The PDK used here is IHP SG13G2 with a modified .lib file: the timing, capacitance and power values were changed, while the .lef, .gds and wire RC files are unchanged. All results below are for the modified .lib, and differ from what the original PDK gives.

$ cat config.mk
export PLATFORM = ihp-sg13g2
export DESIGN_NAME = pll_lock_supervisor
export DESIGN_NICKNAME = d
export VERILOG_FILES = /design/src/rtl/pll_lock_supervisor.sv
export SDC_FILE = /design/constraint.sdc
export NUM_CORES = 1
export LEC_CHECK = 0
export BUFFER_PORTS_ARGS = -buffer_cell sg13g2_buf_2
export CORE_MARGIN = 20
export CORE_UTILIZATION = 40
export DETAILED_ROUTE_END_ITERATION = 7
export LIB_FILES = /design/modified/sg13g2_stdcell_typ_1p20V_25C.lib
export SYNTH_ARGS = -nofsm -noshare
export SYNTH_HDL_FRONTEND = slang
export SYNTH_SLANG_ARGS = --single-unit
$ cat constraint.sdc
create_clock -name CLK -period 2.36 [get_ports CLK]
set_clock_uncertainty 0.15 [all_clocks]
set_input_delay 0 -clock CLK [delete_from_list [all_inputs] [get_ports CLK]]
set_output_delay 0 -clock CLK [all_outputs]
set_load 0.03 [all_outputs]
$ cat src/rtl/pll_lock_supervisor.sv
// pll_lock_supervisor
//
// Watches the PLL lock flag and produces a clean, registered active-low
// reset for the logic clocked by the PLL output. The reset is released only
// after the lock has been seen continuously for STABLE_CYCLES cycles. While
// running, short unlock glitches are filtered out. A real loss of lock
// reasserts the reset for at least MIN_RST_CYCLES cycles, raises a one-cycle
// interrupt and bumps a saturating loss counter.
//
// Ports
//   CLK        in   system clock (normally a PLL global output)
//   RST_N      in   asynchronous active-low reset
//   LOCK       in   PLL lock flag, asynchronous to CLK
//   CLR_CNT    in   synchronous clear of LOSS_CNT (wins over an increment)
//   SYS_RST_N  out  registered active-low reset for downstream logic
//   LOCKED     out  high while in RUN
//   LOSS_IRQ   out  one-cycle pulse on every detected lock loss
//   LOSS_CNT   out  saturating count of lock losses
//   STATE      out  current state (0 WAIT_LOCK, 1 STABILIZE, 2 RUN, 3 HOLD)
//
// state      | meaning
// -----------+------------------------------------------------------------
// WAIT_LOCK  | reset held, waiting for the synchronized lock flag
// STABILIZE  | reset held, counting consecutive locked cycles
// RUN        | reset released, filtering unlock cycles
// HOLD       | lock lost, reset held for the minimum hold time
module pll_lock_supervisor #(
   parameter int STABLE_CYCLES  = 1024,
   parameter int LOSS_FILTER    = 4,
   parameter int MIN_RST_CYCLES = 16,
   parameter int CNT_W          = 8
) (
   input  logic             CLK,
   input  logic             RST_N,
   input  logic             LOCK,
   input  logic             CLR_CNT,
   output logic             SYS_RST_N,
   output logic             LOCKED,
   output logic             LOSS_IRQ,
   output logic [CNT_W-1:0] LOSS_CNT,
   output logic [1:0]       STATE
);

   // Each counter only has to reach its terminal value (parameter - 1).
   localparam int STAB_W = (STABLE_CYCLES  > 1) ? $clog2(STABLE_CYCLES)  : 1;
   localparam int FILT_W = (LOSS_FILTER    > 1) ? $clog2(LOSS_FILTER)    : 1;
   localparam int HOLD_W = (MIN_RST_CYCLES > 1) ? $clog2(MIN_RST_CYCLES) : 1;

   localparam logic [STAB_W-1:0] STAB_LAST = STAB_W'(STABLE_CYCLES - 1);
   localparam logic [FILT_W-1:0] FILT_LAST = FILT_W'(LOSS_FILTER - 1);
   localparam logic [HOLD_W-1:0] HOLD_LAST = HOLD_W'(MIN_RST_CYCLES - 1);

   typedef enum logic [1:0] {
      ST_WAIT_LOCK = 2'd0,
      ST_STABILIZE = 2'd1,
      ST_RUN       = 2'd2,
      ST_HOLD      = 2'd3
   } state_t;

   logic              r_lock_meta;
   logic              r_lock_s;

   state_t            r_state;
   state_t            w_state_nxt;

   logic [STAB_W-1:0] r_stab_cnt;
   logic [STAB_W-1:0] w_stab_cnt_nxt;
   logic [FILT_W-1:0] r_filt_cnt;
   logic [FILT_W-1:0] w_filt_cnt_nxt;
   logic [HOLD_W-1:0] r_hold_cnt;
   logic [HOLD_W-1:0] w_hold_cnt_nxt;

   logic              w_loss;

   logic              r_sys_rst_n;
   logic              r_locked;
   logic              r_loss_irq;
   logic [CNT_W-1:0]  r_loss_cnt;

   // Two-flop synchronizer; nothing downstream looks at LOCK directly.
   always_ff @(posedge CLK or negedge RST_N) begin
      if (!RST_N) begin
         r_lock_meta <= 1'b0;
         r_lock_s    <= 1'b0;
      end else begin
         r_lock_meta <= LOCK;
         r_lock_s    <= r_lock_meta;
      end
   end

   always_ff @(posedge CLK or negedge RST_N) begin
      if (!RST_N) begin
         r_state    <= ST_WAIT_LOCK;
         r_stab_cnt <= '0;
         r_filt_cnt <= '0;
         r_hold_cnt <= '0;
      end else begin
         r_state    <= w_state_nxt;
         r_stab_cnt <= w_stab_cnt_nxt;
         r_filt_cnt <= w_filt_cnt_nxt;
         r_hold_cnt <= w_hold_cnt_nxt;
      end
   end

   // Counters default to zero, so every state transition starts them clean;
   // they only advance while the FSM stays in the state that owns them.
   always_comb begin
      w_state_nxt    = r_state;
      w_stab_cnt_nxt = '0;
      w_filt_cnt_nxt = '0;
      w_hold_cnt_nxt = '0;
      w_loss         = 1'b0;

      case (r_state)
         ST_WAIT_LOCK: begin
            if (r_lock_s) begin
               w_state_nxt = ST_STABILIZE;
            end
         end

         ST_STABILIZE: begin
            if (!r_lock_s) begin
               w_state_nxt = ST_WAIT_LOCK;
            end else if (r_stab_cnt == STAB_LAST) begin
               w_state_nxt = ST_RUN;
            end else begin
               w_stab_cnt_nxt = r_stab_cnt + 1'b1;
            end
         end

         ST_RUN: begin
            if (!r_lock_s) begin
               if (r_filt_cnt == FILT_LAST) begin
                  w_state_nxt = ST_HOLD;
                  w_loss      = 1'b1;
               end else begin
                  w_filt_cnt_nxt = r_filt_cnt + 1'b1;
               end
            end
         end

         ST_HOLD: begin
            // Lock state is ignored here: the hold time is unconditional.
            if (r_hold_cnt == HOLD_LAST) begin
               w_state_nxt = ST_WAIT_LOCK;
            end else begin
               w_hold_cnt_nxt = r_hold_cnt + 1'b1;
            end
         end

         default: begin
            w_state_nxt = ST_WAIT_LOCK;
         end
      endcase
   end

   // Registered from the next state so the reset and LOCKED flip on the
   // same edge the FSM enters or leaves RUN.
   always_ff @(posedge CLK or negedge RST_N) begin
      if (!RST_N) begin
         r_sys_rst_n <= 1'b0;
         r_locked    <= 1'b0;
         r_loss_irq  <= 1'b0;
      end else begin
         r_sys_rst_n <= (w_state_nxt == ST_RUN);
         r_locked    <= (w_state_nxt == ST_RUN);
         r_loss_irq  <= w_loss;
      end
   end

   // Clear has priority over a coincident increment; the counter sticks at
   // all-ones instead of wrapping.
   always_ff @(posedge CLK or negedge RST_N) begin
      if (!RST_N) begin
         r_loss_cnt <= '0;
      end else if (CLR_CNT) begin
         r_loss_cnt <= '0;
      end else if (w_loss && (r_loss_cnt != {CNT_W{1'b1}})) begin
         r_loss_cnt <= r_loss_cnt + 1'b1;
      end
   end

   assign SYS_RST_N = r_sys_rst_n;
   assign LOCKED    = r_locked;
   assign LOSS_IRQ  = r_loss_irq;
   assign LOSS_CNT  = r_loss_cnt;
   assign STATE     = r_state;

endmodule
$ cat ihp-sg13g2_excerpts/config.mk
# Excerpt of ihp-sg13g2/config.mk
# A value set with ?= is a default, which the design's own settings replace.
export DONT_USE_CELLS += \
sg13g2_lgcp_1 \
sg13g2_sighold \
sg13g2_slgcp_1 \
sg13g2_dfrbp_2
export IO_PLACER_V ?= Metal2
export IO_PLACER_H ?= Metal3
export CORE_MARGIN ?= 17.5
export PLACE_DENSITY ?= 0.65
export MIN_ROUTING_LAYER    ?= Metal2
export MAX_ROUTING_LAYER    ?= Metal5
$ cat ihp-sg13g2_excerpts/tech.lef
# Excerpt of ihp-sg13g2/lef/sg13g2_tech.lef
LAYER Metal2
  TYPE ROUTING ;
  DIRECTION VERTICAL ;
  PITCH 0.48 ;
  WIDTH 0.20 ;
END Metal2
LAYER Metal3
  TYPE ROUTING ;
  DIRECTION HORIZONTAL ;
  PITCH 0.42 ;
  WIDTH 0.20 ;
END Metal3
LAYER Metal4
  TYPE ROUTING ;
  DIRECTION VERTICAL ;
  PITCH 0.48 ;
  WIDTH 0.20 ;
END Metal4
LAYER Metal5
  TYPE ROUTING ;
  DIRECTION HORIZONTAL ;
  PITCH 0.42 ;
  WIDTH 0.20 ;
END Metal5
# Excerpt of ihp-sg13g2/lef/sg13g2_stdcell.lef
SITE CoreSite
  CLASS CORE ;
  SIZE 0.48 BY 3.78 ;
END CoreSite
$ cat ihp-sg13g2_excerpts/setRC.tcl
# Excerpt of ihp-sg13g2/setRC.tcl
# kohm/um and pF/um, for estimates until the routed wires are extracted.
set_layer_rc -layer Metal2 -resistance 2.53519E-03 -capacitance 1.69121E-04
set_layer_rc -layer Metal3 -resistance 1.54329E-03 -capacitance 1.82832E-04
set_layer_rc -layer Metal4 -resistance 6.31424E-04 -capacitance 1.66454E-04
set_layer_rc -layer Metal5 -resistance 6.84051E-04 -capacitance 8.57431E-05
set_wire_rc -signal -resistance 2.07259E-03 -capacitance 1.73072E-04
set_wire_rc -clock -resistance 2.48603E-03 -capacitance 1.44812E-04
$ cat ihp-sg13g2_excerpts/modified/cells.lib
/* Modified .lib (not the original IHP SG13G2 values) */
/* Excerpt of the modified library that the flow read. Cells: for some kinds of gate, the type with
   the most total area after synthesis (run 1). It also covers part of the worst setup path after
   synthesis (run 1). Some of that path's arcs have their delay table, with only the index points
   near the path's slews and loads. Further tables are examples, with their first few index points
   only. Other cells, attributes and tables are omitted. */
/* /design/modified/sg13g2_stdcell_typ_1p20V_25C.lib (modified) */
library (sg13g2_stdcell_typ_1p20V_25C) {
  delay_model : table_lookup;
  capacitive_load_unit (1,pf);
  leakage_power_unit : "1pW";
  time_unit : "1ns";
  voltage_unit : "1V";
  nom_voltage : 1.2;
  power_lut_template (POWER_7x7ds1) {
    variable_1 : input_transition_time;
    variable_2 : total_output_net_capacitance;
  }
  lu_table_template (TIMING_DELAY_7x7ds1) {
    variable_1 : input_net_transition;
    variable_2 : total_output_net_capacitance;
  }
  power_lut_template (passive_POWER_7x1ds1) {
    variable_1 : input_transition_time;
  }
  cell (sg13g2_a21oi_1) {
    area : 9.072;
    cell_leakage_power : 146.531;
    pin (Y) {
      direction : "output";
      function : "!((A1*A2)+B1)";
      timing () {
        related_pin : "A1";
        timing_sense : negative_unate;
        timing_type : combinational;
        cell_rise (TIMING_DELAY_7x7ds1) {
          index_1 ("0.0186, 0.0966");
          index_2 ("0.001, 0.0234, 0.039");
          values ( \
            "0.0342444, 0.130453, 0.196177", \
            "0.0530329, 0.154148, 0.220182" \
          );
        }
      }
    }
    pin (A1) {
      direction : "input";
      capacitance : 0.00343587;
      rise_capacitance : 0.00340395;
      fall_capacitance : 0.00346779;
    }
    pin (A2) {
      direction : "input";
      capacitance : 0.00347642;
      rise_capacitance : 0.00352923;
      fall_capacitance : 0.0034236;
    }
    pin (B1) {
      direction : "input";
      capacitance : 0.00328125;
      rise_capacitance : 0.00336163;
      fall_capacitance : 0.00320088;
    }
  }
  cell (sg13g2_and2_1) {
    area : 9.072;
    cell_leakage_power : 320.631;
    pin (X) {
      direction : "output";
      function : "(A*B)";
    }
    pin (A) {
      direction : "input";
      capacitance : 0.0020849;
      rise_capacitance : 0.00208638;
      fall_capacitance : 0.00208341;
    }
    pin (B) {
      direction : "input";
      capacitance : 0.00207962;
      rise_capacitance : 0.00212339;
      fall_capacitance : 0.00203585;
    }
  }
  cell (sg13g2_and4_1) {
    area : 14.5152;
    pin (X) {
      direction : "output";
      function : "(A*B*C*D)";
      timing () {
        related_pin : "D";
        timing_sense : positive_unate;
        timing_type : combinational;
        cell_rise (TIMING_DELAY_7x7ds1) {
          index_1 ("0.174, 0.3294, 0.6408");
          index_2 ("0.001, 0.0234");
          values ( \
            "0.158043, 0.228834", \
            "0.184554, 0.257622", \
            "0.224152, 0.30129" \
          );
        }
      }
    }
    pin (A) {
      direction : "input";
      capacitance : 0.00194321;
      rise_capacitance : 0.00193225;
      fall_capacitance : 0.00195417;
    }
    pin (B) {
      direction : "input";
      capacitance : 0.00204655;
      rise_capacitance : 0.00207481;
      fall_capacitance : 0.00201827;
    }
    pin (C) {
      direction : "input";
      capacitance : 0.00204278;
      rise_capacitance : 0.00207868;
      fall_capacitance : 0.00200688;
    }
    pin (D) {
      direction : "input";
      capacitance : 0.0020493;
      rise_capacitance : 0.00209294;
      fall_capacitance : 0.00200565;
    }
  }
  cell (sg13g2_buf_1) {
    area : 7.2576;
    cell_leakage_power : 161.063;
    pin (X) {
      direction : "output";
      function : "A";
      timing () {
        related_pin : "A";
        timing_sense : positive_unate;
        timing_type : combinational;
        cell_rise (TIMING_DELAY_7x7ds1) {
          index_1 ("0.0186, 0.0966");
          index_2 ("0.001, 0.0234");
          values ( \
            "0.054671, 0.126847", \
            "0.0912717, 0.164151" \
          );
        }
      }
    }
    pin (A) {
      direction : "input";
      capacitance : 0.00172018;
      rise_capacitance : 0.00174247;
      fall_capacitance : 0.00169788;
    }
  }
  cell (sg13g2_dfrbpq_1) {
    area : 48.9888;
    cell_leakage_power : 1255.87;
    pin (Q) {
      direction : "output";
      function : "IQ";
      timing () {
        related_pin : "CLK";
        timing_sense : non_unate;
        timing_type : rising_edge;
        cell_fall (TIMING_DELAY_7x7ds1) {
          index_1 ("0.0186, 0.0966");
          index_2 ("0.0234, 0.039, 0.0648");
          values ( \
            "0.156838, 0.182798, 0.225644", \
            "0.18514, 0.211202, 0.254026" \
          );
        }
      }
    }
    pin (CLK) {
      direction : "input";
      capacitance : 0.00252041;
      rise_capacitance : 0.00270211;
      fall_capacitance : 0.00230842;
      internal_power () {
        rise_power (passive_POWER_7x1ds1) {
          index_1 ("0.0186, 0.0966, 0.174");
          values ( \
            "0.00994212, 0.00959445, 0.00961821" \
          );
        }
      }
    }
    pin (D) {
      direction : "input";
      capacitance : 0.00129185;
      rise_capacitance : 0.00128267;
      fall_capacitance : 0.00130105;
    }
    pin (RESET_B) {
      direction : "input";
      capacitance : 0.00462886;
      rise_capacitance : 0.0046379;
      fall_capacitance : 0.00462133;
    }
    ff (IQ,IQN) {
      clear : "RESET_B'";
      clocked_on : "CLK";
      next_state : "D";
    }
  }
  cell (sg13g2_inv_1) {
    area : 5.4432;
    cell_leakage_power : 84.4243;
    pin (Y) {
      direction : "output";
      function : "!(A)";
      timing () {
        related_pin : "A";
        timing_sense : negative_unate;
        timing_type : combinational;
        cell_rise (TIMING_DELAY_7x7ds1) {
          index_1 ("0.0186, 0.0966, 0.174");
          index_2 ("0.001, 0.0234, 0.039");
          values ( \
            "0.0152179, 0.0628237, 0.0948214", \
            "0.0294767, 0.0942605, 0.127533", \
            "0.0365999, 0.119162, 0.156315" \
          );
        }
      }
    }
    pin (A) {
      direction : "input";
      capacitance : 0.00243733;
      rise_capacitance : 0.00248132;
      fall_capacitance : 0.00239335;
    }
  }
  cell (sg13g2_nand2_1) {
    area : 7.2576;
    cell_leakage_power : 119.431;
    pin (Y) {
      direction : "output";
      function : "!(A*B)";
    }
    pin (A) {
      direction : "input";
      capacitance : 0.00242418;
      rise_capacitance : 0.00245922;
      fall_capacitance : 0.00238914;
    }
    pin (B) {
      direction : "input";
      capacitance : 0.00250162;
      rise_capacitance : 0.00260067;
      fall_capacitance : 0.00240257;
    }
  }
  cell (sg13g2_nand2b_2) {
    area : 14.5152;
    pin (Y) {
      direction : "output";
      function : "!(!A_N*B)";
      timing () {
        related_pin : "A_N";
        timing_sense : positive_unate;
        timing_type : combinational;
        cell_fall (TIMING_DELAY_7x7ds1) {
          index_1 ("0.0966, 0.174, 0.3294");
          index_2 ("0.001, 0.0468, 0.078");
          values ( \
            "0.0734322, 0.135979, 0.176075", \
            "0.0891234, 0.15244, 0.19255", \
            "0.112326, 0.177131, 0.217285" \
          );
        }
      }
    }
    pin (A_N) {
      direction : "input";
      capacitance : 0.00184773;
      rise_capacitance : 0.00187496;
      fall_capacitance : 0.00182052;
    }
    pin (B) {
      direction : "input";
      capacitance : 0.00471715;
      rise_capacitance : 0.00479504;
      fall_capacitance : 0.00463927;
    }
  }
  cell (sg13g2_nor2_1) {
    area : 7.2576;
    cell_leakage_power : 144.287;
    pin (Y) {
      direction : "output";
      function : "!(A+B)";
      internal_power () {
        related_pin : "B";
        rise_power (POWER_7x7ds1) {
          index_1 ("0.0186, 0.0966, 0.174");
          index_2 ("0.001, 0.0234, 0.039");
          values ( \
            "0.00276967, 0.00328771, 0.00329082", \
            "0.00266624, 0.00297364, 0.00301768", \
            "0.0028573, 0.00294622, 0.00296983" \
          );
        }
      }
    }
    pin (A) {
      direction : "input";
      capacitance : 0.00291905;
      rise_capacitance : 0.00289169;
      fall_capacitance : 0.00294641;
    }
    pin (B) {
      direction : "input";
      capacitance : 0.0028023;
      rise_capacitance : 0.00287306;
      fall_capacitance : 0.00273153;
    }
  }
  cell (sg13g2_nor3_1) {
    area : 9.072;
    pin (Y) {
      direction : "output";
      function : "!(A+B+C)";
      timing () {
        related_pin : "C";
        timing_sense : negative_unate;
        timing_type : combinational;
        cell_fall (TIMING_DELAY_7x7ds1) {
          index_1 ("0.0186, 0.0966");
          index_2 ("0.001, 0.0234, 0.039");
          values ( \
            "0.0202845, 0.0623109, 0.0905352", \
            "0.0403099, 0.101527, 0.132325" \
          );
        }
      }
    }
    pin (A) {
      direction : "input";
      capacitance : 0.00289054;
      rise_capacitance : 0.00285132;
      fall_capacitance : 0.00292975;
    }
    pin (B) {
      direction : "input";
      capacitance : 0.00290137;
      rise_capacitance : 0.00289214;
      fall_capacitance : 0.0029106;
    }
    pin (C) {
      direction : "input";
      capacitance : 0.00278281;
      rise_capacitance : 0.00285713;
      fall_capacitance : 0.00270849;
    }
  }
  cell (sg13g2_nor4_2) {
    area : 21.7728;
    pin (Y) {
      direction : "output";
      function : "!(A+B+C+D)";
      timing () {
        related_pin : "C";
        timing_sense : negative_unate;
        timing_type : combinational;
        cell_rise (TIMING_DELAY_7x7ds1) {
          index_1 ("0.0186, 0.0966");
          index_2 ("0.001, 0.0468");
          values ( \
            "0.0777662, 0.31153", \
            "0.0978902, 0.333735" \
          );
        }
      }
    }
    pin (A) {
      direction : "input";
      capacitance : 0.00552852;
      rise_capacitance : 0.00546466;
      fall_capacitance : 0.00559238;
    }
    pin (B) {
      direction : "input";
      capacitance : 0.00548847;
      rise_capacitance : 0.00547182;
      fall_capacitance : 0.00550512;
    }
    pin (C) {
      direction : "input";
      capacitance : 0.00544518;
      rise_capacitance : 0.00547214;
      fall_capacitance : 0.00541821;
    }
    pin (D) {
      direction : "input";
      capacitance : 0.00531261;
      rise_capacitance : 0.00548993;
      fall_capacitance : 0.00513529;
    }
  }
  cell (sg13g2_o21ai_1) {
    area : 9.072;
    cell_leakage_power : 255.813;
    pin (Y) {
      direction : "output";
      function : "!((A1+A2)*B1)";
      timing () {
        related_pin : "A1";
        timing_sense : negative_unate;
        timing_type : combinational;
        cell_rise (TIMING_DELAY_7x7ds1) {
          index_1 ("0.0186, 0.0966, 0.174");
          index_2 ("0.001, 0.0234");
          values ( \
            "0.0581521, 0.194555", \
            "0.082953, 0.222748", \
            "0.0990791, 0.246876" \
          );
        }
      }
    }
    pin (A1) {
      direction : "input";
      capacitance : 0.00367499;
      rise_capacitance : 0.00377596;
      fall_capacitance : 0.00357402;
    }
    pin (A2) {
      direction : "input";
      capacitance : 0.00364125;
      rise_capacitance : 0.00384502;
      fall_capacitance : 0.00343749;
    }
    pin (B1) {
      direction : "input";
      capacitance : 0.0034985;
      rise_capacitance : 0.00359659;
      fall_capacitance : 0.00340041;
    }
  }
  cell (sg13g2_or2_1) {
    area : 9.072;
    cell_leakage_power : 229.79;
    pin (X) {
      direction : "output";
      function : "(A+B)";
      timing () {
        related_pin : "A";
        timing_sense : positive_unate;
        timing_type : combinational;
        cell_rise (TIMING_DELAY_7x7ds1) {
          index_1 ("0.0186, 0.0966");
          index_2 ("0.001, 0.0234, 0.039");
          values ( \
            "0.0529847, 0.115001, 0.155828", \
            "0.0879186, 0.150426, 0.191303" \
          );
        }
      }
    }
    pin (A) {
      direction : "input";
      capacitance : 0.00244406;
      rise_capacitance : 0.00243471;
      fall_capacitance : 0.00245341;
    }
    pin (B) {
      direction : "input";
      capacitance : 0.00227415;
      rise_capacitance : 0.00232547;
      fall_capacitance : 0.00222282;
    }
  }
  cell (sg13g2_xor2_1) {
    area : 14.5152;
    cell_leakage_power : 240.262;
    pin (X) {
      direction : "output";
      function : "(A^B)";
      timing () {
        related_pin : "A";
        timing_sense : non_unate;
        timing_type : combinational;
        cell_rise (TIMING_DELAY_7x7ds1) {
          index_1 ("0.0186, 0.0966, 0.174");
          index_2 ("0.001, 0.0234");
          values ( \
            "0.0458064, 0.14872", \
            "0.0681249, 0.174538", \
            "0.081783, 0.196271" \
          );
        }
      }
      internal_power () {
        related_pin : "B";
        rise_power (POWER_7x7ds1) {
          index_1 ("0.0186, 0.0966");
          index_2 ("0.001, 0.0234, 0.039");
          values ( \
            "0.00734733, 0.00691441, 0.00669059", \
            "0.00662679, 0.00656939, 0.00642478" \
          );
        }
      }
    }
    pin (A) {
      direction : "input";
      capacitance : 0.00574527;
      rise_capacitance : 0.00581365;
      fall_capacitance : 0.00567688;
    }
    pin (B) {
      direction : "input";
      capacitance : 0.00513561;
      rise_capacitance : 0.00521677;
      fall_capacitance : 0.00505445;
    }
  }
}
Results with the modified .lib:
== Use of the excerpt's cells after synthesis (run 1) ==
Instances and area
  dfrbpq_1: count 30, total area 1469.7 um^2
  nor2_1: count 19, total area 137.9 um^2
  xor2_1: count 7, total area 101.6 um^2
  a21oi_1: count 10, total area 90.7 um^2
  nor3_1: count 9, total area 81.6 um^2
  nand2_1: count 10, total area 72.6 um^2
  o21ai_1: count 6, total area 54.4 um^2
  and2_1: count 4, total area 36.3 um^2
  and4_1: count 2, total area 29.0 um^2
  inv_1: count 4, total area 21.8 um^2
  nor4_2: count 1, total area 21.8 um^2
  nand2b_2: count 1, total area 14.5 um^2
  or2_1: count 1, total area 9.1 um^2
  buf_1: count 1, total area 7.3 um^2
  other types (7): count 24, total area 274.0 um^2
  all cells: count 129, total area 2422.2 um^2

== Slew, load and delay along the worst setup path after synthesis (run 1) ==
Ideal clock, no wire load.
Start of the path
  path kind: register -> register
  launch clock arrival: 0.0000 ns
Arcs
  dfrbpq_1: arc CLK to Q, edges rise to fall, slew at the input 0.0000 ns, load 0.0460 pF, cell delay 0.1876 ns, output arrival 0.1876 ns
  nand2b_2: arc A_N to Y, edges fall to fall, slew at the input 0.1094 ns, load 0.0176 pF, cell delay 0.0987 ns, output arrival 0.2863 ns
  nor4_2: arc C to Y, edges fall to rise, slew at the input 0.0502 ns, load 0.0220 pF, cell delay 0.1936 ns, output arrival 0.4798 ns
  and4_1: arc D to X, edges rise to rise, slew at the input 0.2078 ns, load 0.0029 pF, cell delay 0.1697 ns, output arrival 0.6496 ns
  nor3_1: arc C to Y, edges rise to fall, slew at the input 0.0339 ns, load 0.0013 pF, cell delay 0.0248 ns, output arrival 0.6744 ns
End of the path
  arrival time: 0.6744 ns
  data required time: 2.1218 ns
  setup slack: 1.4474 ns

Results with the modified .lib:
==> results of run 1 <==
-- repair_timing --
item                                    in CTS  in global routing
hold endpoints to repair                    17                  0
gates resized for setup                      0                  0
hold buffers                                 4                  0
endpoints found under the setup margin       0                  0
-- worst max-delay path, stage by stage --
cell and delay [ns]:
dlygate4sd3_1 0.38, buf_2 0.10, buf_1 0.21, buf_1 0.28
-- routing by layer --
layer / routed length (um) / up-vias / track usage, %
Metal3: 1620 / 16 / 6.34
Metal5: 0 / - / 0
Metal2: 1880 / 465 / 9.28
Metal4: 33 / 0 / 0
Metal1: - / 534 / -
-- flip-flops by register name, indices dropped and copies added (netlist names) --
signal and cells:
r_lock_s 1, STATE 2, r_stab_cnt 10, LOCKED 1, LOSS_IRQ 1, r_hold_cnt 4, r_lock_meta 1, r_filt_cnt 2
LOSS_CNT 8
-- cells in the final DEF, fill, tap and decap left out, types with 7 or more instances in the layout --
cell / Yosys / layout
buf_2: 0 / 16
nand2_1: 10 / 10
buf_4: 0 / 9
xor2_1: 7 / 7
nor3_1: 9 / 9
a21oi_1: 10 / 10
nor2_1: 19 / 19
dfrbpq_1: 30 / 30
-- logic make-up after synthesis --
| logic type | synth area share (%) |
|---|---|
| AOI/OAI and AO/OA | 5.99 |
| xor gates and xnor gates | 7.79 |
| DFF | 60.7 |
| and+or+nand+nor | 24.3 |
| buffers and inverters | 1.20 |
-- worst max-delay path by stage --
stage,start,endpoint,slack (ns),depth (start not counted)
floorplan,STATE[0],LOSS_CNT[6],1.45,4
global placement,STATE[0],LOSS_CNT[6],1.45,4
detailed placement,STATE[0],LOSS_CNT[6],1.43,4
CTS,RST_N,LOSS_IRQ,1.30,4
global route,RST_N,LOSS_CNT[0],1.27,4
finish,RST_N,LOSS_IRQ,1.32,4
-- area by class of cell --
type	count	area, sq um	area share (%)
flip-flops and latches	30	1470	52.4
multi-input cells	94	924	32.9
repair buffers	25	247	8.80
clock buffers	9	131	4.66
inverters	4	21.8	0.777
clock inverters	2	10.9	0.388
-- metrics by stage --
stage	total power, mW	setup slack (ns)
6_report	0.971	1.32
2_1_floorplan	0.636	1.45
5_1_grt	0.996	1.27
3_3_place_gp	0.649	1.45
4_1_cts	0.976	1.30
3_5_place_dp	0.649	1.43
-- power groups by stage --
stage	Sequential [mW]	Combinational (mW)	Clock, mW
final	0.623	0.0248	0.323
after global routing	0.622	0.0273	0.346
after CTS	0.622	0.0254	0.329
after detailed placement	0.630	0.0196	0
after global placement	0.629	0.0191	0
after floorplan	0.630	0.00559	0
==> run_summary.xml, run 1 <==
<?xml version="1.0" encoding="UTF-8"?>
<metrics>
  <group name="run_status">
    <metric name="status" unit="">finished clean</metric>
  </group>
  <group name="timing">
    <metric name="report.final.hold_viol_count" unit="">0</metric>
    <metric name="finalSetupTns" unit="ns">0</metric>
    <metric name="setup_viol" unit="">0</metric>
    <metric name="timing.final.crit_share" unit="%">44.0</metric>
    <metric name="grt_setup_unrepaired" unit="">no</metric>
    <metric name="highest_attainable_clock_frequency" unit="GHz">0.963</metric>
    <metric name="final_max_slew_viol_count" unit="">0</metric>
    <metric name="period_minus_slack" unit="ns">1.04</metric>
    <metric name="pins_over_their_fanout_limit" unit="">0</metric>
    <metric name="timing.slew.headroom" unit="%">89.7</metric>
    <metric name="fin_worst_hold_slack" unit="ns">0.0725</metric>
    <metric name="worst_pin_slew" unit="ns">0.257</metric>
  </group>
  <group name="critical_path">
    <metric name="regToRegSetupSlack" unit="ns">1.43</metric>
    <metric name="endpoint_kind" unit="">asynchronous set/reset pin</metric>
    <metric name="critPathRequiredTime" unit="ns">2.30</metric>
    <metric name="critPathKind" unit="">input pin to asynchronous set/reset pin</metric>
    <metric name="crit-reg2reg-capture" unit="">LOSS_CNT[6]</metric>
    <metric name="setup.worst_path.start_class" unit="">input pin</metric>
    <metric name="worstRegToRegCells" unit="">4</metric>
    <metric name="timing.rr.start" unit="">STATE[0]</metric>
    <metric name="critical_path_peak_fanout" unit="">8</metric>
    <metric name="worst_ep_arrival_time" unit="ns">0.98</metric>
  </group>
  <group name="route">
    <metric name="wl_per_cell" unit="um">21.6</metric>
    <metric name="drt-initial-drc-count" unit="">27</metric>
    <metric name="final_antenna_violating_net_count" unit="">0</metric>
    <metric name="first_pass_iters" unit="">4</metric>
    <metric name="detailroute.via_count" unit="">1015</metric>
    <metric name="drc_errors_left" unit="">0</metric>
    <metric name="postRouteWirelength" unit="mm">3.54</metric>
    <metric name="routed_via_density" unit="">6.19</metric>
  </group>
  <group name="global_routing">
    <metric name="first_global_vias" unit="">1007</metric>
    <metric name="globalRouteOverflowTotal" unit="">0</metric>
    <metric name="global_route.usage.total" unit="%">3.82</metric>
    <metric name="grt_antenna_before_repair" unit="">0</metric>
    <metric name="grt_first_pass_wirelength" unit="mm">5.75</metric>
    <metric name="grt_start_max_net_pins" unit="">9</metric>
  </group>
  <group name="clocking">
    <metric name="post-cts-setup-buffer-count" unit="">0</metric>
    <metric name="tritoncts" unit="">done</metric>
    <metric name="clk_transition_reported_paths" unit="ns">0.04</metric>
    <metric name="clock_tree.htree_level_count" unit="">3</metric>
    <metric name="max-clock-path-buffers" unit="">2</metric>
    <metric name="tritoncts.num_buffers" unit="">9</metric>
    <metric name="clock_sink_count" unit="">30</metric>
    <metric name="cts.root.buffer_cell" unit="">buf_4</metric>
    <metric name="clk_latency" unit="ns">0.23</metric>
  </group>
  <group name="power_and_ir_drop">
    <metric name="irDropWorstVdd" unit="uV">2180</metric>
    <metric name="p_sw_share" unit="%">12.5</metric>
    <metric name="power.static_leakage" unit="nW">382</metric>
    <metric name="internal-power" unit="mW">0.849</metric>
    <metric name="pwr-share-clk" unit="%">33.3</metric>
    <metric name="power_density" unit="nW/um^2">346</metric>
    <metric name="pwr-share-seq" unit="%">64.1</metric>
    <metric name="net_switching_power" unit="mW">0.121</metric>
    <metric name="power.share.combinational" unit="%">2.6</metric>
  </group>
  <group name="logic_synthesis">
    <metric name="synth_most_common_cell" unit="">dfrbpq_1</metric>
    <metric name="synth.net_count" unit="">133</metric>
    <metric name="synth_top_area_cell" unit="">dfrbpq_1</metric>
    <metric name="synth_area_per_cell" unit="sq um">18.8</metric>
    <metric name="ys_types" unit="">21</metric>
    <metric name="synth.cell_area" unit="sq um">2420</metric>
    <metric name="post_synth_main_area_contributors" unit="">dfrbpq_1 (61%), nor2_1 (5.7%), xor2_1 (4.2%)</metric>
    <metric name="ys_ff_latch" unit="">30</metric>
    <metric name="synth_top_cell_area_share" unit="%">60.7</metric>
    <metric name="synth-warning-count" unit="">1</metric>
    <metric name="syn_inst" unit="">129</metric>
    <metric name="ys_seq_area_share" unit="%">60.7</metric>
    <metric name="synth.top_cells.by_count" unit="">dfrbpq_1 (30), nor2_1 (19), a21oi_1 (10), nand2_1 (10), nor3_1 (9)</metric>
    <metric name="ys_dominant_reg_cell" unit="">dfrbpq_1</metric>
  </group>
  <group name="hold_path">
    <metric name="whs_endpoint" unit="">r_hold_cnt[0]</metric>
    <metric name="whs_path_depth" unit="">1</metric>
    <metric name="min-delay-path-class" unit="">flip-flop to flip-flop</metric>
    <metric name="hold_path_startpoint" unit="">r_hold_cnt[0]</metric>
  </group>
  <group name="placement">
    <metric name="detailedPlacementHpwl" unit="mm">2.62</metric>
    <metric name="placed_cells_incl_taps" unit="">149</metric>
    <metric name="numPortBuffers" unit="">16</metric>
    <metric name="post_dp_cell_area" unit="sq um">2600</metric>
    <metric name="final_gp_congestion" unit="">0.479</metric>
  </group>
  <group name="layout">
    <metric name="finalCoreUtilization" unit="%">50.5</metric>
    <metric name="layout.cells.non_filler" unit="">164</metric>
    <metric name="fraction_of_final_layout_cells_with_drive_strength_greater_than_1" unit="%">16.5</metric>
    <metric name="nets" unit="">168</metric>
    <metric name="n_antenna_cell" unit="">0</metric>
    <metric name="area_delta_synth_final" unit="%">15.7</metric>
    <metric name="layout.cell_area.non_filler" unit="sq um">2800</metric>
    <metric name="fill_cells" unit="">319</metric>
  </group>
  <group name="floorplanning">
    <metric name="area_of_the_die" unit="sq um">13900</metric>
    <metric name="well_tap_count" unit="">0</metric>
    <metric name="ioPinCount" unit="">17</metric>
    <metric name="row_count" unit="">19</metric>
    <metric name="core_area" unit="sq um">5550</metric>
    <metric name="die_y" unit="um">118</metric>
    <metric name="initial_core_util" unit="%">43.6</metric>
    <metric name="fp.dieW" unit="um">118</metric>
  </group>
  <group name="run">
    <metric name="max_cap_viol_count" unit="">0</metric>
  </group>
</metrics>
No activity file was read; power rests on OpenSTA's default activity.
==> run 2: changes to the inputs <==
- clock period: 2.36 -> 0.8 ns (I/O delays scaled with it)
Results with the modified .lib:
==> run_summary.xml, run 2 (same netlist as run 1, synthesis figures left out) <==
<?xml version="1.0" encoding="UTF-8"?>
<metrics>
  <group name="run_status">
    <metric name="status" unit="">complete, but fails checks</metric>
    <metric name="violated_checks" unit="">negative hold slack, negative setup slack</metric>
  </group>
  <group name="power_and_ir_drop">
    <metric name="irDropWorstVdd" unit="uV">10300</metric>
    <metric name="power.static_leakage" unit="nW">342</metric>
    <metric name="power_density" unit="nW/um^2">982</metric>
    <metric name="design_power_total" unit="mW">3.14</metric>
  </group>
  <group name="clocking">
    <metric name="clk_transition_reported_paths" unit="ns">0.04</metric>
    <metric name="cts.root.buffer_cell" unit="">buf_4</metric>
    <metric name="cts_hold_buf" unit="">4</metric>
    <metric name="tritoncts.num_buffers" unit="">9</metric>
    <metric name="clock_sink_count" unit="">30</metric>
    <metric name="tritoncts" unit="">done</metric>
    <metric name="clock_tree.htree_level_count" unit="">3</metric>
    <metric name="max-clock-path-buffers" unit="">2</metric>
    <metric name="clk_latency" unit="ns">0.23</metric>
  </group>
  <group name="hold_path">
    <metric name="min-delay-path-class" unit="">input pin to flip-flop</metric>
    <metric name="hold_path_startpoint" unit="">CLR_CNT</metric>
  </group>
  <group name="critical_path">
    <metric name="critical_path_peak_fanout" unit="">8</metric>
    <metric name="critPathKind" unit="">flip-flop to flip-flop</metric>
    <metric name="startpoint" unit="">STATE[0]</metric>
    <metric name="setup.worst_path.start_class" unit="">flip-flop</metric>
    <metric name="endpoint_kind" unit="">flip-flop</metric>
    <metric name="critPathRequiredTime" unit="ns">0.80</metric>
    <metric name="timing.rr.start" unit="">STATE[0]</metric>
    <metric name="worst_ep_arrival_time" unit="ns">0.82</metric>
  </group>
  <group name="route">
    <metric name="wl_per_cell" unit="um">21.5</metric>
    <metric name="drc_errors_left" unit="">0</metric>
    <metric name="first_pass_iters" unit="">4</metric>
    <metric name="highest-signal-layer" unit="">Metal4</metric>
    <metric name="route.layer.metal2.wl" unit="mm">2.20</metric>
    <metric name="wl_metal4" unit="um">85</metric>
    <metric name="final_antenna_violating_net_count" unit="">0</metric>
    <metric name="detailroute.via_count" unit="">1079</metric>
    <metric name="drt-initial-drc-count" unit="">53</metric>
    <metric name="metal3_wl_post_dr" unit="mm">1.77</metric>
    <metric name="routed_via_density" unit="">5.71</metric>
    <metric name="postRouteWirelength" unit="mm">4.06</metric>
  </group>
  <group name="timing">
    <metric name="timing.final.crit_share" unit="%">103</metric>
    <metric name="final_max_slew_viol_count" unit="">0</metric>
    <metric name="fin_worst_hold_slack" unit="ns">-0.220</metric>
    <metric name="worst_pin_slew" unit="ns">0.236</metric>
    <metric name="setup_viol" unit="">5</metric>
    <metric name="timing.slew.headroom" unit="%">90.6</metric>
    <metric name="report.final.hold_viol_count" unit="">5</metric>
    <metric name="pins_over_their_fanout_limit" unit="">0</metric>
    <metric name="grt_setup_unrepaired" unit="">yes</metric>
    <metric name="worst_slack" unit="ns">-0.0263</metric>
    <metric name="highest_attainable_clock_frequency" unit="GHz">1.21</metric>
    <metric name="period_minus_slack" unit="ns">0.826</metric>
  </group>
  <group name="global_routing">
    <metric name="grt_start_max_net_pins" unit="">9</metric>
    <metric name="global_route.usage.total" unit="%">4.29</metric>
    <metric name="first_global_vias" unit="">1123</metric>
    <metric name="globalRouteOverflowTotal" unit="">0</metric>
    <metric name="grt_antenna_before_repair" unit="">0</metric>
    <metric name="grt_first_pass_wirelength" unit="mm">6.47</metric>
  </group>
  <group name="layout">
    <metric name="n_antenna_cell" unit="">0</metric>
    <metric name="finalCoreUtilization" unit="%">57.6</metric>
    <metric name="largest_register_ffs" unit="">10</metric>
    <metric name="fill_cells" unit="">298</metric>
    <metric name="largest-register" unit="">r_stab_cnt</metric>
    <metric name="area_delta_synth_final" unit="%">32.1</metric>
    <metric name="layout.cells.non_filler" unit="">189</metric>
    <metric name="nets" unit="">188</metric>
    <metric name="commonest_non_fill_non_tap_cell_in_the_layout" unit="">dfrbpq_1</metric>
    <metric name="fraction_of_final_layout_cells_with_drive_strength_greater_than_1" unit="%">29.6</metric>
    <metric name="mostFrequentLayoutCells" unit="">dfrbpq_1 (24), buf_2 (20), nor2_1 (18)</metric>
  </group>
  <group name="floorplanning">
    <metric name="row_count" unit="">19</metric>
    <metric name="die_y" unit="um">118</metric>
    <metric name="area_of_the_die" unit="sq um">13900</metric>
    <metric name="well_tap_count" unit="">0</metric>
    <metric name="initial_core_util" unit="%">43.6</metric>
    <metric name="core_area" unit="sq um">5550</metric>
    <metric name="fp.dieW" unit="um">118</metric>
    <metric name="ioPinCount" unit="">17</metric>
  </group>
  <group name="run">
    <metric name="max_cap_viol_count" unit="">0</metric>
  </group>
  <group name="placement">
    <metric name="placed_cells_incl_taps" unit="">166</metric>
    <metric name="final_gp_congestion" unit="">0.468</metric>
    <metric name="numPortBuffers" unit="">16</metric>
    <metric name="detailedPlacementHpwl" unit="mm">2.82</metric>
  </group>
</metrics>
-- run 2: layout make-up --
type | instances | area, sq um | area share, %
inverters | 4 | 21.8 | 0.681
multi-input cells | 94 | 963 | 30.1
flip-flops and latches | 30 | 1480 | 46.3
clock buffers | 16 | 196 | 6.13
repair buffers | 45 | 537 | 16.8
-- run 2: final timing paths --
kind | to | slack, ns | depth (start not counted)
setup reg to reg | LOSS_CNT[5] | -0.03 | 5
min in group asynchronous | r_filt_cnt[1] | 0.01 | 2
hold reg to reg | r_hold_cnt[0] | 0.07 | 1
hold / removal | LOSS_CNT[7] | -0.22 | 2
max in group asynchronous | r_hold_cnt[3] | 0.04 | 3
setup / recovery | LOSS_CNT[5] | -0.03 | 5
-- run 2: per-stage QoR --
step | setup TNS [ns] | area, sq um | setup slack, ns
final | -0.0899 | 3200 | -0.0263
after global routing | -0.420 | 3200 | -0.0672
after CTS | -0.0519 | 3110 | -0.0209
after detailed placement | -0.343 | 2730 | -0.0825
after global placement | -0.257 | 2730 | -0.0541
after floorplan | -0.223 | 2430 | -0.0690
-- run 2: where the power goes --
part           internal (mW)  switching, mW
clock                  0.871          0.341
combinational         0.0547         0.0405
sequential              1.83        0.00426
-- run 2: layer usage --
layer	up-vias	global-route usage, %
Metal1	583	-
Metal2	481	10.5
Metal3	15	7.09
Metal4	0	0
Metal5	-	0
-- run 2: worst max-delay path: stages (launching register included) --
cell and delay (ns):
dfrbpq_2 0.14, nand2b_2 0.06, nor4_2 0.11, buf_8 0.12
and3_1 0.12, nor3_2 0.04
-- run 2: repair_timing --
action	4_1_cts	5_1_grt
pin swaps	8	6
setup buffers	3	0
endpoints found under the hold margin	25	5
resized for setup	15	18
setup endpoints to repair	11	23
==> run 3: changes to the inputs <==
- RECOVER_POWER: not set -> 100
- REMOVE_ABC_BUFFERS: not set -> 1
Results with the modified .lib:
==> run_summary.xml, run 3 (same netlist as run 1, synthesis figures left out) <==
<?xml version="1.0" encoding="UTF-8"?>
<metrics>
  <group name="floorplanning">
    <metric name="fp.dieW" unit="um">118</metric>
    <metric name="well_tap_count" unit="">0</metric>
    <metric name="row_count" unit="">19</metric>
    <metric name="die_y" unit="um">118</metric>
    <metric name="initial_core_util" unit="%">43.6</metric>
    <metric name="core_area" unit="sq um">5550</metric>
    <metric name="ioPinCount" unit="">17</metric>
    <metric name="area_of_the_die" unit="sq um">13900</metric>
  </group>
  <group name="power_and_ir_drop">
    <metric name="power_density" unit="nW/um^2">922</metric>
    <metric name="irDropWorstVdd" unit="uV">5550</metric>
    <metric name="power.static_leakage" unit="nW">343</metric>
  </group>
  <group name="critical_path">
    <metric name="crit-reg2reg-capture" unit="">LOSS_CNT[6]</metric>
    <metric name="regToRegSetupSlack" unit="ns">-0.11</metric>
    <metric name="critPathCapture" unit="">LOSS_CNT[6]</metric>
    <metric name="setup.worst_path.start_class" unit="">flip-flop</metric>
    <metric name="crit_slowest_cell" unit="">buf_2</metric>
    <metric name="critical_path.cell_chain" unit="">nand4_1 -&gt; nor4_2 -&gt; buf_2 -&gt; and4_1 -&gt; nor3_1</metric>
    <metric name="timing.rr.start" unit="">r_filt_cnt[0]</metric>
    <metric name="startpoint" unit="">r_filt_cnt[0]</metric>
    <metric name="critPathRequiredTime" unit="ns">0.79</metric>
    <metric name="worst_ep_arrival_time" unit="ns">0.90</metric>
    <metric name="critical_path_peak_fanout" unit="">4</metric>
    <metric name="critPathKind" unit="">flip-flop to flip-flop</metric>
    <metric name="slowest_delay" unit="ns">0.15</metric>
    <metric name="endpoint_kind" unit="">flip-flop</metric>
    <metric name="worstRegToRegCells" unit="">5</metric>
  </group>
  <group name="timing">
    <metric name="grt_setup_unrepaired" unit="">yes</metric>
    <metric name="worst_pin_slew" unit="ns">0.189</metric>
    <metric name="worst_slack" unit="ns">-0.105</metric>
    <metric name="highest_attainable_clock_frequency" unit="GHz">1.10</metric>
    <metric name="final_max_slew_viol_count" unit="">0</metric>
    <metric name="pins_over_their_fanout_limit" unit="">0</metric>
    <metric name="timing.final.crit_share" unit="%">113</metric>
    <metric name="setup_viol" unit="">9</metric>
    <metric name="report.final.hold_viol_count" unit="">5</metric>
    <metric name="timing.slew.headroom" unit="%">92.4</metric>
    <metric name="fin_worst_hold_slack" unit="ns">-0.216</metric>
    <metric name="period_minus_slack" unit="ns">0.905</metric>
  </group>
  <group name="route">
    <metric name="drc_errors_left" unit="">0</metric>
    <metric name="wl_per_cell" unit="um">21.8</metric>
    <metric name="routed_via_density" unit="">5.76</metric>
    <metric name="first_pass_iters" unit="">4</metric>
    <metric name="final_antenna_violating_net_count" unit="">0</metric>
    <metric name="detailroute.via_count" unit="">1083</metric>
    <metric name="drt-initial-drc-count" unit="">28</metric>
    <metric name="postRouteWirelength" unit="mm">4.11</metric>
  </group>
  <group name="layout">
    <metric name="nets" unit="">192</metric>
    <metric name="largest-register" unit="">r_stab_cnt</metric>
    <metric name="commonest_non_fill_non_tap_cell_in_the_layout" unit="">dfrbpq_1</metric>
    <metric name="finalCoreUtilization" unit="%">56.4</metric>
    <metric name="largest_register_ffs" unit="">10</metric>
    <metric name="fraction_of_final_layout_cells_with_drive_strength_greater_than_1" unit="%">19.7</metric>
    <metric name="n_antenna_cell" unit="">0</metric>
    <metric name="mostFrequentLayoutCells" unit="">dfrbpq_1 (28), buf_1 (25), nor2_1 (18)</metric>
    <metric name="final-seq-area" unit="sq um">1470</metric>
    <metric name="area_delta_synth_final" unit="%">29.1</metric>
    <metric name="fill_cells" unit="">316</metric>
    <metric name="multi_input_area" unit="sq um">947</metric>
  </group>
  <group name="placement">
    <metric name="detailedPlacementHpwl" unit="mm">2.97</metric>
    <metric name="final_gp_congestion" unit="">0.481</metric>
    <metric name="numPortBuffers" unit="">16</metric>
    <metric name="detailedPlace.worstSlack" unit="ns">-0.0872</metric>
  </group>
  <group name="clocking">
    <metric name="clk_latency" unit="ns">0.23</metric>
    <metric name="cts.root.buffer_cell" unit="">buf_4</metric>
    <metric name="max-clock-path-buffers" unit="">2</metric>
    <metric name="tritoncts.num_buffers" unit="">9</metric>
    <metric name="tritoncts" unit="">done</metric>
    <metric name="cts_hold_buf" unit="">6</metric>
    <metric name="clk_transition_reported_paths" unit="ns">0.04</metric>
    <metric name="clock_tree.htree_level_count" unit="">3</metric>
    <metric name="clock_sink_count" unit="">30</metric>
  </group>
  <group name="global_routing">
    <metric name="grt_first_pass_wirelength" unit="mm">6.52</metric>
    <metric name="globalRouteOverflowTotal" unit="">0</metric>
    <metric name="first_global_vias" unit="">1099</metric>
    <metric name="grt_antenna_before_repair" unit="">0</metric>
    <metric name="global_route.usage.total" unit="%">4.37</metric>
    <metric name="grt_start_max_net_pins" unit="">9</metric>
  </group>
  <group name="hold_path">
    <metric name="min-delay-path-class" unit="">input pin to flip-flop</metric>
  </group>
  <group name="run_status">
    <metric name="violated_checks" unit="">negative hold slack, negative setup slack</metric>
    <metric name="status" unit="">complete, but fails checks</metric>
  </group>
  <group name="run">
    <metric name="max_cap_viol_count" unit="">0</metric>
  </group>
</metrics>
==> run 3: what timing repair did <==
action | CTS | global route
endpoints found under the setup margin | 15 | 24
hold endpoints to repair | 14 | 5
pin swaps | 2 | 7
cloned | 0 | 0
setup buffers | 0 | 1
resized for setup | 7 | 22
==> run 3: critical path, delay by kind of cell (launching register included) <==
| kind | cells | cell delay (ns) |
|---|---|---|
| buffers and inverters | 1 | 0.15 |
| flip-flops | 1 | 0.14 |
| AND/OR/NAND/NOR | 4 | 0.39 |
==> run 3: how the worst min path moves through the flow <==
stage                  from           to  slack (ns)  cells after the start
global placement       LOCK  r_lock_meta       -0.06                      1
detailed placement     LOCK  r_lock_meta       -0.06                      1
floorplan              LOCK  r_lock_meta       -0.13                      0
finish              CLR_CNT  LOSS_CNT[7]       -0.22                      2
global route        CLR_CNT  LOSS_CNT[7]       -0.24                      2
CTS                 CLR_CNT  LOSS_CNT[7]       -0.23                      2
==> run 3: cell type report <==
| class | instances | share of cell area, % |
|---|---|---|
| Multi-Input combinational cell | 94 | 30.3 |
| Clock inverter | 2 | 0.348 |
| Inverter | 4 | 0.696 |
| Timing Repair Buffer | 49 | 17.4 |
| Sequential cell | 30 | 47.1 |
| Clock buffer | 9 | 4.18 |
==> run 3: metal layers <==
metal / vias up / wire [um] / global-route usage, %
Metal1: 587 / - / -
Metal2: 488 / 2330 / 11.0
Metal3: 8 / 1740 / 6.96
Metal4: 0 / 38 / 0
Metal5: - / 0 / 0
==> run 3: where the power goes <==
part	internal (mW)	switching, mW
combinational	0.0687	0.0421
sequential	1.83	0.00395
clock	0.635	0.303
==> run 3: through the flow <==
stage	std cells	area, sq um	power (mW)	setup TNS [ns]
floorplan	128	2410	1.88	-0.427
global placement	170	2760	1.93	-0.0491
detailed placement	170	2760	1.93	-0.385
CTS	187	3050	2.90	-0.363
global route	188	3130	2.97	-1.22
finish	188	3130	2.88	-0.512
